`config.mk`:
```
export PLATFORM = asap7
export DESIGN_NAME = hypot_iter_unit
export DESIGN_NICKNAME = d
export VERILOG_FILES = /design/src/rtl/hypot_iter_unit.sv
export SDC_FILE = /design/constraint.sdc
export NUM_CORES = 1
export LEC_CHECK = 0
export BUFFER_PORTS_ARGS = -buffer_cell BUFx2_ASAP7_75t_R
export CAP_MARGIN = 30
export CORE_MARGIN = 3
export CORE_UTILIZATION = 25
export CORNER = WC
export DETAILED_ROUTE_END_ITERATION = 12
export PLACE_DENSITY_LB_ADDON = 0.15
export RECOVER_POWER = 50
export SYNTH_ARGS = -nofsm -noshare
export SYNTH_HDL_FRONTEND = slang
export SYNTH_SLANG_ARGS = --single-unit
```
`constraint.sdc`:
```
# times in ps, capacitances in fF
create_clock -name clk -period 1470 [get_ports clk]
set_clock_uncertainty 15 [all_clocks]
set_input_delay 220.5 -clock clk [delete_from_list [all_inputs] [get_ports clk]]
set_output_delay 220.5 -clock clk [all_outputs]
set_load 3 [all_outputs]
```
`src/rtl/hypot_iter_unit.sv`:
```
// Iterative integer magnitude sqrt(x^2 + y^2) with valid/ready handshake.
// One result bit per cycle from a restoring digit-by-digit square root.
module hypot_iter_unit #(
    parameter int W = 8
) (
    input  logic         clk,
    input  logic         rst,
    input  logic         in_valid,
    output logic         in_ready,
    input  logic [W-1:0] x,
    input  logic [W-1:0] y,
    input  logic         round_mode,
    output logic         out_valid,
    input  logic         out_ready,
    output logic [W:0]   result,
    output logic         exact,
    output logic         busy
);
    localparam int SW = 2*W + 2;
    localparam int CW = $clog2(W + 2);

    // state   | meaning
    // IDLE    | waiting for operands, in_ready high
    // SQUARE  | form radicand x*x + y*y, clear root state
    // ROOT    | W+1 root iterations, one result bit each
    // DONE    | result presented until out_ready
    typedef enum logic [1:0] {IDLE, SQUARE, ROOT, DONE} state_t;

    state_t        r_state, w_next;
    logic [W-1:0]  r_x, r_y;
    logic          r_mode;
    logic [SW-1:0] r_rad;
    logic [W:0]    r_q;
    logic [W+1:0]  r_rem;
    logic [CW-1:0] r_cnt;
    logic [W:0]    r_result;
    logic          r_exact;

    logic [SW-1:0] w_x_ext, w_y_ext, w_sq;
    logic [W+3:0]  w_trial, w_cmp;
    logic          w_take, w_last;
    logic [W+1:0]  w_rem_next;
    logic [W:0]    w_q_next;

    assign w_x_ext = {{(SW-W){1'b0}}, r_x};
    assign w_y_ext = {{(SW-W){1'b0}}, r_y};
    assign w_sq    = w_x_ext * w_x_ext + w_y_ext * w_y_ext;

    // Remainder stays below 2q+1, so W+2 bits hold it; the low-bit subtract is exact.
    assign w_trial    = {r_rem, r_rad[SW-1 -: 2]};
    assign w_cmp      = {1'b0, r_q, 2'b01};
    assign w_take     = (w_trial >= w_cmp);
    assign w_rem_next = w_take ? (w_trial[W+1:0] - w_cmp[W+1:0]) : w_trial[W+1:0];
    assign w_q_next   = {r_q[W-1:0], w_take};
    assign w_last     = (r_cnt == CW'(1));

    always_ff @(posedge clk) begin
        if (rst) r_state <= IDLE;
        else     r_state <= w_next;
    end

    always_comb begin
        w_next = r_state;
        case (r_state)
            IDLE:    if (in_valid) w_next = SQUARE;
            SQUARE:  w_next = ROOT;
            ROOT:    if (w_last) w_next = DONE;
            DONE:    if (out_ready) w_next = IDLE;
            default: w_next = IDLE;
        endcase
    end

    always_ff @(posedge clk) begin
        if (rst) begin
            r_x      <= '0;
            r_y      <= '0;
            r_mode   <= 1'b0;
            r_rad    <= '0;
            r_q      <= '0;
            r_rem    <= '0;
            r_cnt    <= '0;
            r_result <= '0;
            r_exact  <= 1'b0;
        end else begin
            case (r_state)
                IDLE: begin
                    if (in_valid) begin
                        r_x    <= x;
                        r_y    <= y;
                        r_mode <= round_mode;
                    end
                end
                SQUARE: begin
                    r_rad <= w_sq;
                    r_q   <= '0;
                    r_rem <= '0;
                    r_cnt <= CW'(W + 1);
                end
                ROOT: begin
                    r_rad <= r_rad << 2;
                    r_q   <= w_q_next;
                    r_rem <= w_rem_next;
                    r_cnt <= r_cnt - CW'(1);
                    if (w_last) begin
                        r_exact <= (w_rem_next == '0);
                        // Round up when S exceeds q^2 + q; q+1 always fits W+1 bits.
                        if (r_mode && (w_rem_next > {1'b0, w_q_next}))
                            r_result <= w_q_next + {{W{1'b0}}, 1'b1};
                        else
                            r_result <= w_q_next;
                    end
                end
                default: ;
            endcase
        end
    end

    assign in_ready  = (r_state == IDLE);
    assign busy      = (r_state != IDLE);
    assign out_valid = (r_state == DONE);
    assign result    = r_result;
    assign exact     = r_exact;
endmodule
```
After elaboration in Yosys (flattened, before gate mapping):

Cells that the tools add are included.

* bits of input ports: 21
* output and inout port bits: 13
* register bits: 70
* word-level logic and storage cells: 43

* order comparisons: 2
* equal/unequal tests: 7
* $add $sub $neg: 4
* reductions and logical operators: 8
* mux-type cells: 10
* multipliers: 2

Operators with widths (number)
* $pmux 18 s2: 1
* $mul 8x8->16: 2
* $pmux 10 s2: 1
* $pmux 9 s2: 1
* $add 16x16->17: 1
* $ge 12x11->1: 1
* $gt 10x9->1: 1
* $logic_not 10->1: 1
* $mux 10: 1
* $sub 10x10->10: 1
* $add 9x1->9 const B: 1
* $mux 9: 1
* $pmux 2 s4: 1
* $pmux 4 s2: 1
* $mux 2: 3
* $eq 2x2->1 const B: 2
* $eq 4x1->1 const B: 1
* $ne 2x2->1 const B: 2
* $reduce_and 2->1: 2
* $reduce_bool 2->1: 2
* $sub 4x1->4 const B: 1
* $reduce_and 3->1: 1
* $eq 2x1->1 const B: 1
* $logic_not 2->1: 1
* 2 further kinds: 2

Depth between registers and ports, before layout:

Gate-level depths: netlist (run 1).

* word-level depth: 5
* mapped depth: 25
* mapped depth without buffers: 24

Worst setup path before layout (run 1):

No wires, ideal clock.

* path type: reg2reg
* from: register r_y[7]
* to: register r_rad[13]
* stages on the path, launching flop included: 24
* setup time: 28.4 ps
* path buffers: 1
* required time: 1426.6 ps
* period minus slack after synthesis: 1310.3 ps
* arrival: 1266.8 ps
* slack: 159.7 ps
* cell sequence: DFFHQNx1 > BUFx2 > NOR2x1 > XNOR2x2 > XNOR2x2 > FAx1 > XNOR2x2 > XNOR2x2 > FAx1 > INVx1 > FAx1 > INVx1 > FAx1 > AND2x2 > AO21x1 > OA22x2 > MAJx2 > MAJx2 > MAJx2 > MAJx2 > XNOR2x2 > OA211x2 > OR3x1 > INVx1

* cells in the longest elaborated chain, start to end: 3

Ends and longest elaborated chain
* start, declared: RTL line 30 `logic [W-1:0] r_x, r_y;`
* start signal, assigned: RTL line 89 `r_y <= y;`
* $mul 8x8->16: RTL line 47 `assign w_sq = w_x_ext * w_x_ext + w_y_ext * w_y_ext;`
* $add 16x16->17: RTL line 47
* $pmux 18 s2: RTL line 85 `case (r_state)`
* end signal, assigned: RTL line 94 `r_rad <= w_sq;`
* end signal, assigned: RTL line 100 `r_rad <= r_rad << 2;`
* end, declared: RTL line 32 `logic [SW-1:0] r_rad;`

No other way between the ends.
A chain may end at the register's enable or synchronous reset.

Worst setup path after layout (run 1):

* from: register r_x[4]
* to: register r_rad[16]

* cells in the longest elaborated chain, start to end: 3

Ends and longest elaborated chain
* start, declared: RTL line 30
* start signal, assigned: RTL line 75 `r_x <= '0;`
* start signal, assigned: RTL line 88 `r_x <= x;`
* $mul 8x8->16: RTL line 47
* $add 16x16->17: RTL line 47
* $pmux 18 s2: RTL line 85

No other way between the ends.

==> results of run 1 <==
## cells in the mapped netlist, drive strengths merged (2+ instances only)
master	count
INV	163
BUF	83
XNOR2	71
DFFHQN	70
NOR2	66
OA211	61
FA	58
NAND2	48
AO21	45
AND2	44
OR3	43
OR2	38
OA21	32
MAJ	24
AND3	18
OR4	18
AO22	15
AOI211	15
XOR2	14
OAI21	8
AO32	7
AND4	6
AO221	6
AOI22	6
AOI21	5
OAI22	5
AND5	4
AO211	3
NAND3	3
AO31	2
AOI221	2
OA22	2
OA31	2
## kinds of logic (layout without fill, tap and decap cells)
family / count (synthesis) / after routing
DFF: 70 / 70
xor gates and xnor gates: 85 / 85
AOI/OAI and AO/OA: 218 / 218
adders and majority gates: 82 / 82
buffers and inverters: 246 / 234
and+or+nand+nor: 290 / 290
## layout by cell type, fill, tap and decap left out, drive strengths merged
cell	n
INV	167
XNOR2	71
DFFHQN	70
BUF	67
NOR2	66
OA211	61
FA	58
NAND2	48
AO21	45
AND2	44
OR3	43
OR2	38
OA21	32
MAJ	24
OR4	18
AND3	18
AO22	15
AOI211	15
XOR2	14
OAI21	8
AO32	7
AND4	6
AOI22	6
AO221	6
OAI22	5
AOI21	5
AND5	4
AO211	3
NAND3	3
OA22	2
AOI221	2
OA31	2
AO31	2
OA221	1
NOR3	1
OR5	1
OA33	1
## final cells by class
cell class / instances / area share
repair buffers: 55 / 0.03345
clock inverters: 4 / 0.002797
multi-input cells: 675 / 0.6774
inverters: 163 / 0.05947
flip-flops and latches: 70 / 0.1705
clock buffers: 12 / 0.01837
well taps: 156 / 0.03795
## worst min-delay path: stages, from the launching register on
cell	delay, ps
DFFHQNx1	76
OR3x1	29
AOI21x1	13
## flip-flops by register name, indices dropped and copies added (netlist names)
signal / flops
r_y: 8
r_x: 8
r_mode: 1
r_state: 2
r_q: 9
exact: 1
result: 9
r_rem: 10
r_rad: 18
r_cnt: 4
## worst min-delay path by stage
stage	from	slack, ps	to
2_1_floorplan	r_rad[1]$_SDFFE_PP0P_	79	r_rad[1]$_SDFFE_PP0P_
3_3_place_gp	r_rad[1]$_SDFFE_PP0P_	82	r_rad[1]$_SDFFE_PP0P_
3_5_place_dp	r_rad[1]$_SDFFE_PP0P_	82	r_rad[1]$_SDFFE_PP0P_
4_1_cts	r_rad[1]$_SDFFE_PP0P_	83	r_rad[1]$_SDFFE_PP0P_
5_1_grt	r_rad[1]$_SDFFE_PP0P_	86	r_rad[1]$_SDFFE_PP0P_
6_report	r_rad[1]$_SDFFE_PP0P_	82	r_rad[1]$_SDFFE_PP0P_
## per-layer routing
layer | part of all wire | global-route usage
M4 | 0.058 | 0.01589
M6 | 0 | 0
M2 | 0.44 | 0.1040
M3 | 0.48 | 0.08568
M5 | 0.014 | 0.007182
M7 | 0 | 0
## through the flow
stage               hold slack (ps)  setup WS [ps]
floorplan                     79.03          159.7
global placement              81.70          105.2
detailed placement            81.74          88.75
CTS                           82.75          86.59
global route                  85.81          8.626
finish                        82.44          93.17
## report_power, final
group | total (mW) | internal [mW] | switching [mW] | leakage [nW]
Combinational | 0.137 | 0.0687 | 0.0669 | 1240
Sequential | 0.0566 | 0.0508 | 0.00557 | 187
Clock | 0.0436 | 0.0241 | 0.0194 | 47.7
Total | 0.237 | 0.144 | 0.0918 | 1470
==> impl_metrics.csv, run 1 <==
group,metric,value,unit
run_status,outcome,"finished, violations left",
run_status,violations,"slew limit",
worst_setup_path,rr_startpoint,"r_x[4]$_SDFFE_PP0P_",
route,ant_nets,0,
logic_synthesis,synth_top_area_share,0.1774,
worst_setup_path,path_cells,"BUFx2 > NOR2x1 > AND2x2 > FAx1 > FAx1 > FAx1 > INVx1 > FAx1 > INVx1 > FAx1 > MAJx2 > OA221x2 > OA22x2 > MAJx2 > MAJx2 > OR4x1 > AND4x1 > NOR2x1 > AO21x1 > AOI211x1 > AO21x1 > AOI211x1",
final_layout,finalNonFillerCells,1135,
sta,fmax,726.3,MHz
logic_synthesis,yosysTopAreaCell,"DFFHQNx1",
floorplanning,io_pins,34,
final_layout,drive_gt1_frac,0.3759,
logic_synthesis,ys_ff_latch,70,
logic_synthesis,synth_comb_area_leader,"compound AO/OA/AOI/OAI gates",
placement,dp_hpwl,2141,µm
final_layout,n_antenna_cell,0,
final_layout,multi_input_area,81.21,µm²
worst_setup_path,crit_end,"r_rad[16]$_SDFFE_PP0P_",
clock_network,cts_tree,"built",
sta,maxSlewViolCount,101,
worst_hold_path,hp-class,"flop to flop",
clock_network,cts_setup_buffers,0,
logic_synthesis,synth_ff_type,"DFFHQNx1",
worst_setup_path,critPathCaptureType,"flop",
pwr,peakVddDrop,0.0005905,V
final_layout,final_util,0.2662,
final_layout,seqCellArea,20.44,µm²
sta,finalSetupTns,0,ps
global_routing,grt_pass1_vias,7470,
final_layout,fin_nets,1053,
logic_synthesis,synthTopCellsByArea,"DFFHQNx1, FAx1, XNOR2x2",
logic_synthesis,synth-xor-area-share,0.1186,
placement,dp.cells,1119,
worst_setup_path,cp_slowest_cell,"FAx1",
final_layout,syn_to_final_growth,4.168,%
route,wl,2747,µm
worst_hold_path,hold_depth,2,
route,wl_m2,1219,µm
pwr,powerDensity,1977,nW/µm²
worst_setup_path,worst-path-stages,22,
pwr,power,237.0,µW
floorplanning,rows,78,
worst_setup_path,critPathArrivalTime,1416,ps
worst_setup_path,critPathTopFamily,"adder cells",
route,routed-wl-m4,160,µm
logic_synthesis,yosys.area_share.simple,0.2273,
worst_setup_path,required,1509,ps
floorplanning,start_util,0.2555,
logic_synthesis,syn_nets,1070,
logic_synthesis,netlist_instances,991,
logic_synthesis,ys_async_sr_fraction,0,
placement,dpl_cell_area,117.4,µm²
logic_synthesis,synth-adder-area-share,0.1302,
route,wl_m3,1328,µm
clock_network,cts-buffers-inserted,9,
clock_network,holdBufCountCts,0,
clock_network,clk_path_buf_depth,2,
final_layout,nFillCells,2069,
worst_setup_path,cpMostUsedCell,"FAx1",
route,drc,0,
pwr,leakage,1470,nW
clock_network,clk_pin_slew,25,ps
clock_network,htreeDepth,3,
clock_network,clkSinkCount,70,
worst_setup_path,critPathKind,"flop to flop",
logic_synthesis,synth_warnings,1,
clock_network,root_buffer,"BUFx8",
worst_setup_path,start_kind,"flop",
placement,portBuffers,33,
route,wire_per_inst,2.420,µm
floorplanning,die_y,27.46,µm
worst_setup_path,regToRegSetupSlack,93,ps
sta,worstMarginPinSlew,468.3,ps
placement,place_congestion,0.5520,
route,viasPerCell,7.058,
route,drt-pass1-iter-count,4,
worst_setup_path,worstPathMaxFanout,15,
clock_network,post_cts_resized,0,
sta,fin_crit,1377,ps
floorplanning,chipWidth,27.46,µm
final_layout,finish.instance_area,119.9,µm²
global_routing,grt_pass1_wl,4239,µm
sta,post-route-period-util,0.9366,
logic_synthesis,synth_area,115.1,µm²
logic_synthesis,synth_cell_types,41,
worst_setup_path,crit_path_start,"r_x[4]$_SDFFE_PP0P_",
route,dr.first_iter.drc_count,199,
job,max-cap-violations,0,
sta,final_hold_viol_count,0,
logic_synthesis,synth_compound_area_frac,0.2296,
worst_setup_path,r2r_cells,22,
sta,rsz0062_at_grt,"false",
floorplanning,core,450.3,µm²
logic_synthesis,synth_area_per_cell,0.1161,µm²
worst_setup_path,slowest_delay,154,ps
sta,setup_violations,0,
global_routing,grt_max_degree,59,
clock_network,clk_latency,83,ps
worst_setup_path,path_buf_inv,3,
worst_setup_path,rr_endpoint,"r_rad[16]$_SDFFE_PP0P_",
route,vias,8011,
global_routing,grt.total_usage,0.04397,
global_routing,overflow,0,
sta,relSlewSlack,-0.4634,
logic_synthesis,ys_seq_area_frac,0.1774,
floorplanning,die_area,753.8,µm²
Power figures use the tool's default switching activity.
==> run 2: changes to the inputs <==
--- a/config.mk
+++ b/config.mk
@@ -11,6 +11,7 @@
 export CORE_UTILIZATION = 25
 export CORNER = WC
 export DETAILED_ROUTE_END_ITERATION = 12
+export MAX_ROUTING_LAYER = M5
 export PLACE_DENSITY_LB_ADDON = 0.15
 export RECOVER_POWER = 50
 export SYNTH_ARGS = -nofsm -noshare
==> impl_metrics.csv, run 2 (same netlist as run 1, synthesis figures left out) <==
group,metric,value,unit
run_status,outcome,"finished, violations left",
run_status,violations,"slew limit",
route,wl,2751,µm
worst_setup_path,critPathTopFamily,"adder cells",
route,dr.first_iter.drc_count,159,
clock_network,clk_path_buf_depth,2,
final_layout,syn_to_final_growth,4.877,%
final_layout,mostFrequentLayoutCells,"INVx1, XNOR2x2, DFFHQNx1",
final_layout,nFillCells,2097,
clock_network,cts-buffers-inserted,9,
job,max-cap-violations,0,
final_layout,drive_gt1_frac,0.3759,
sta,fin_hold_ws,83.01,ps
route,wl_m2,1213,µm
sta,post-route-period-util,0.9390,
route,drt-pass1-iter-count,6,
floorplanning,chipWidth,27.46,µm
clock_network,cts_setup_buffers,0,
worst_setup_path,start_kind,"flop",
clock_network,post_cts_resized,0,
route,wire_per_inst,2.424,µm
sta,fin_crit,1380,ps
floorplanning,start_util,0.2555,
route,routed-wl-m4,150,µm
floorplanning,die_y,27.46,µm
worst_setup_path,worstPathMaxFanout,10,
global_routing,overflow,0,
placement,dp_hpwl,2138,µm
worst_hold_path,hp-class,"flop to flop",
global_routing,grt_pass1_vias,7368,
final_layout,fin_nets,1053,
worst_setup_path,required,1509,ps
global_routing,grt_max_degree,59,
worst_setup_path,path_cells,"INVx1 > XNOR2x2 > FAx1 > FAx1 > FAx1 > INVx1 > FAx1 > INVx1 > FAx1 > MAJx2 > OA221x2 > OA22x2 > MAJx2 > MAJx2 > OR4x1 > AND4x1 > NOR2x1 > AO21x1 > AOI211x1 > AO21x1 > AOI211x1",
final_layout,reg_top3,"r_rad x18, r_rem x10",
sta,setup_violations,0,
placement,place_congestion,0.5932,
floorplanning,io_pins,34,
worst_setup_path,critPathCaptureType,"flop",
final_layout,regMostFlops,"r_rad",
worst_setup_path,slowest_delay,153,ps
route,viasPerCell,7.058,
sta,relSlewSlack,-0.4326,
global_routing,grt.total_usage,0.05700,
pwr,peakVddDrop,0.0005726,V
pwr,leakage,1490,nW
floorplanning,rows,78,
route,vias,8011,
placement,portBuffers,33,
sta,maxSlewViolCount,101,
route,ant_nets,0,
worst_setup_path,critPathArrivalTime,1419,ps
clock_network,htreeDepth,3,
worst_setup_path,cp_slowest_cell,"FAx1",
final_layout,final_util,0.2680,
final_layout,layout_commonest_cell,"INVx1",
clock_network,cts_tree,"built",
clock_network,holdBufCountCts,0,
floorplanning,die_area,753.8,µm²
final_layout,n_antenna_cell,0,
sta,rsz0062_at_grt,"false",
sta,finalSetupTns,0,ps
sta,final_hold_viol_count,0,
route,wl_m3,1352,µm
floorplanning,core,450.3,µm²
worst_setup_path,critPathKind,"flop to flop",
worst_setup_path,cpMostUsedCell,"FAx1",
pwr,powerDensity,2062,nW/µm²
sta,worstMarginPinSlew,458.4,ps
worst_setup_path,path_buf_inv,3,
clock_network,clkSinkCount,70,
sta,fmax,724.5,MHz
global_routing,grt_pass1_wl,4215,µm
clock_network,root_buffer,"BUFx8",
clock_network,clk_latency,83,ps
final_layout,largest_reg_flops,18,
route,drc,0,
clock_network,clk_pin_slew,27,ps
run 2: cell count changes in the layout (fill, tap and decap cells not counted), sizes merged:
| cell | previous run | this run |
|---|---|---|
| BUF | 67 | 70 |
| INV | 167 | 164 |
run 2: path summary, 6_finish.rpt:
kind,start,endpoint,slack [ps],cells past startpoint
max,r_x[3]$_SDFFE_PP0P_,r_rad[16]$_SDFFE_PP0P_,90,21
min,r_rad[1]$_SDFFE_PP0P_,r_rad[1]$_SDFFE_PP0P_,83,2
max reg2reg,r_x[3]$_SDFFE_PP0P_,r_rad[16]$_SDFFE_PP0P_,90,21
min reg2reg,r_rad[1]$_SDFFE_PP0P_,r_rad[1]$_SDFFE_PP0P_,83,2
run 2: worst register-to-register path, stage delays in order, from the launching register on:
cell	delay (ps)
DFFHQNx1	135
INVx1	64
XNOR2x2	71
FAx1	85
FAx1	110
FAx1	80
INVx1	35
FAx1	67
INVx1	30
FAx1	153
MAJx2	79
OA221x2	51
OA22x2	45
MAJx2	45
MAJx2	52
OR4x1	61
AND4x1	35
NOR2x1	21
AO21x1	27
AOI211x1	23
AO21x1	46
AOI211x1	22
run 2: layout make-up:
class,count,area (µm²),area share
Multi-Input combinational cell,675,81.21,0.6729
Sequential cell,70,20.44,0.1694
Inverter,163,7.130,0.05907
Tap cell,156,4.549,0.03769
Timing Repair Buffer,55,4.010,0.03322
Clock buffer,15,3.237,0.02682
Clock inverter,1,0.1166,0.0009664
run 2: layer usage:
layer  track usage  vias up  part of all wire
M7               -        -                 0
M6               -        0                 0
M5        0.007027        0             0.013
M4         0.01548       34             0.055
M3         0.08672      231              0.49
M2          0.1027     4647              0.44
M1               -     3099                 -
run 2: where the power goes:
part	switching (mW)	leakage (nW)	internal [mW]
clock	0.0196	67.7	0.0359
sequential	0.00555	187	0.0508
combinational	0.0669	1240	0.0687
total	0.0920	1490	0.155
run 2: through the flow:
| stage | cells | worst slack [ps] | power [mW] | area [µm²] |
|---|---|---|---|---|
| after global placement | 1119 | 105.2 | 0.1959 | 117.4 |
| after detailed placement | 1119 | 95.60 | 0.1955 | 117.4 |
| after floorplan | 991 | 159.7 | 0.1822 | 115.1 |
| after global routing | 1135 | 16.86 | 0.2601 | 120.7 |
| final | 1135 | 89.74 | 0.2489 | 120.7 |
| after CTS | 1135 | 88.47 | 0.2512 | 120.8 |
==> run 3: changes to the inputs <==
--- a/config.mk
+++ b/config.mk
@@ -6,7 +6,7 @@
 export NUM_CORES = 1
 export LEC_CHECK = 0
 export BUFFER_PORTS_ARGS = -buffer_cell BUFx2_ASAP7_75t_R
-export CAP_MARGIN = 30
+export CAP_MARGIN = 20
 export CORE_MARGIN = 3
 export CORE_UTILIZATION = 25
 export CORNER = WC
==> constraint.sdc (replaced) <==
# times in ps, capacitances in fF
create_clock -name clk -period 1510 [get_ports clk]
set_clock_uncertainty 15 [all_clocks]
set_input_delay 226.5 -clock clk [delete_from_list [all_inputs] [get_ports clk]]
set_output_delay 226.5 -clock clk [all_outputs]
set_load 3 [all_outputs]
==> impl_metrics.csv, run 3 (same netlist as run 1, synthesis figures left out) <==
group,metric,value,unit
global_routing,grt_pass1_vias,7331,
floorplanning,start_util,0.2555,
clock_network,clk_latency,84,ps
pwr,powerDensity,1944,nW/µm²
clock_network,clk_pin_slew,27,ps
final_layout,fin_nets,1050,
final_layout,syn_to_final_growth,4.599,%
clock_network,cts_setup_buffers,0,
run_status,outcome,"finished, violations left",
placement,dp.cells,1116,
final_layout,drive_gt1_frac,0.3730,
floorplanning,chipWidth,27.46,µm
clock_network,clkSinkCount,70,
clock_network,cts-buffers-inserted,9,
clock_network,clk_path_buf_depth,2,
worst_hold_path,min-delay-start,"r_rad[1]$_SDFFE_PP0P_",
floorplanning,die_area,753.8,µm²
global_routing,overflow,0,
clock_network,root_buffer,"BUFx8",
clock_network,cts_tree,"built",
route,drt-pass1-iter-count,3,
worst_hold_path,hold_end,"r_rad[1]$_SDFFE_PP0P_",
final_layout,finalNonFillerCells,1132,
worst_setup_path,critPathKind,"flop to flop",
final_layout,multi_input_area,81.21,µm²
route,dr.first_iter.drc_count,206,
worst_setup_path,start_kind,"flop",
worst_setup_path,required,1552,ps
sta,fin_crit,1424,ps
final_layout,mostFrequentLayoutCells,"INVx1, XNOR2x2, DFFHQNx1",
final_layout,layout_commonest_cell,"INVx1",
placement,place_congestion,0.6044,
route,drc,0,
route,wl,2749,µm
job,max-cap-violations,0,
final_layout,nFillCells,2082,
floorplanning,io_pins,34,
final_layout,n_antenna_cell,0,
worst_setup_path,regToRegSetupSlack,86,ps
sta,relSlewSlack,-0.4841,
worst_setup_path,critPathArrivalTime,1465,ps
worst_setup_path,rr_endpoint,"r_rad[16]$_SDFFE_PP0P_",
sta,final_hold_viol_count,0,
sta,fmax,702.4,MHz
sta,post-route-period-util,0.9429,
final_layout,largest_reg_flops,18,
floorplanning,die_y,27.46,µm
sta,finalSetupTns,0,ps
placement,portBuffers,33,
clock_network,htreeDepth,3,
final_layout,seqCellArea,20.43,µm²
worst_setup_path,worstPathMaxFanout,7,
sta,rsz0062_at_grt,"false",
worst_hold_path,hp-class,"flop to flop",
worst_hold_path,hold_depth,2,
placement,dp_hpwl,2162,µm
pwr,leakage,1474,nW
sta,worstMarginPinSlew,474.9,ps
route,ant_nets,0,
sta,setup_violations,0,
worst_setup_path,r2r_cells,22,
global_routing,grt.total_usage,0.05737,
pwr,peakVddDrop,0.0004686,V
final_layout,regMostFlops,"r_rad",
floorplanning,rows,78,
route,vias,7828,
sta,maxSlewViolCount,70,
global_routing,grt_max_degree,42,
worst_setup_path,rr_startpoint,"r_x[5]$_SDFFE_PP0P_",
floorplanning,core,450.3,µm²
clock_network,post_cts_resized,0,
global_routing,grt_pass1_wl,4234,µm
pwr,power,234.0,µW
worst_setup_path,critPathCaptureType,"flop",
route,wire_per_inst,2.428,µm
route,viasPerCell,6.915,
run_status,violations,"slew limit",
final_layout,reg_top3,"r_rad x18, r_rem x10",
clock_network,holdBufCountCts,0,
[run 3: changes by cell type in the layout (fill, tap and decap cells not counted), sizes merged]
cell,delta
BUF,-7
INV,+2
CKINVDC,+2
[run 3: per-layer routing]
metal  vias up  global-route usage  wire, µm
M6           0                   -         0
M4          31             0.01473       146
M2        4483              0.1055      1242
M1        3088                   -         -
M7           -                   -         0
M3         226             0.08541      1320
M5           0            0.008060        39
[run 3: area by class of cell]
cell class,count,area share
multi-input combinational,675,0.6747
sequential,70,0.1697
tap,156,0.03779
clock buffer,11,0.01841
clock inverter,5,0.007873
timing repair buffer,52,0.03234
inverter,163,0.05923
[run 3: how the worst max path moves through the flow]
stage,start,end,slack (ps),cells past startpoint
floorplan,r_y[7]$_SDFFE_PP0P_,r_rad[13]$_SDFFE_PP0P_,200,23
global placement,r_y[5]$_SDFFE_PP0P_,r_rad[13]$_SDFFE_PP0P_,110,23
detailed placement,r_x[5]$_SDFFE_PP0P_,r_rad[16]$_SDFFE_PP0P_,79,22
CTS,r_x[5]$_SDFFE_PP0P_,r_rad[16]$_SDFFE_PP0P_,73,22
global route,r_x[5]$_SDFFE_PP0P_,r_rad[16]$_SDFFE_PP0P_,3,22
finish,r_x[5]$_SDFFE_PP0P_,r_rad[16]$_SDFFE_PP0P_,86,22
[run 3: metrics by stage]
step                      utilization  hold slack [ps]  worst slack [ps]  cell area [µm²]
after CTS                      0.2674            83.25             73.11            120.4
after detailed placement       0.2603            82.32             78.73            117.2
after global placement         0.2603            80.54             109.7            117.2
after global routing           0.2673            87.08             3.005            120.4
after floorplan                     -            79.03             199.7            115.1
final                          0.2673            83.08             86.28            120.4
[run 3: where the power goes]
group / switching, mW / internal (mW)
logic: 0.0642 / 0.0669
registers: 0.00631 / 0.0494
clock network: 0.0207 / 0.0250
[run 3: critical path, cell delays in order (launching register included)]
cell and delay (ps):
DFFHQNx1 130, NOR2x1 60, XNOR2x2 58, XNOR2x2 59, FAx1 89, FAx1 112
FAx1 80, INVx1 33, FAx1 66, INVx1 30, FAx1 159, MAJx2 80
OA221x2 51, OA22x2 46, MAJx2 45, MAJx2 51, OR4x1 61, AND4x1 34
NOR2x1 21, AO21x1 28, AOI211x1 24, AO21x1 40, AOI211x1 22
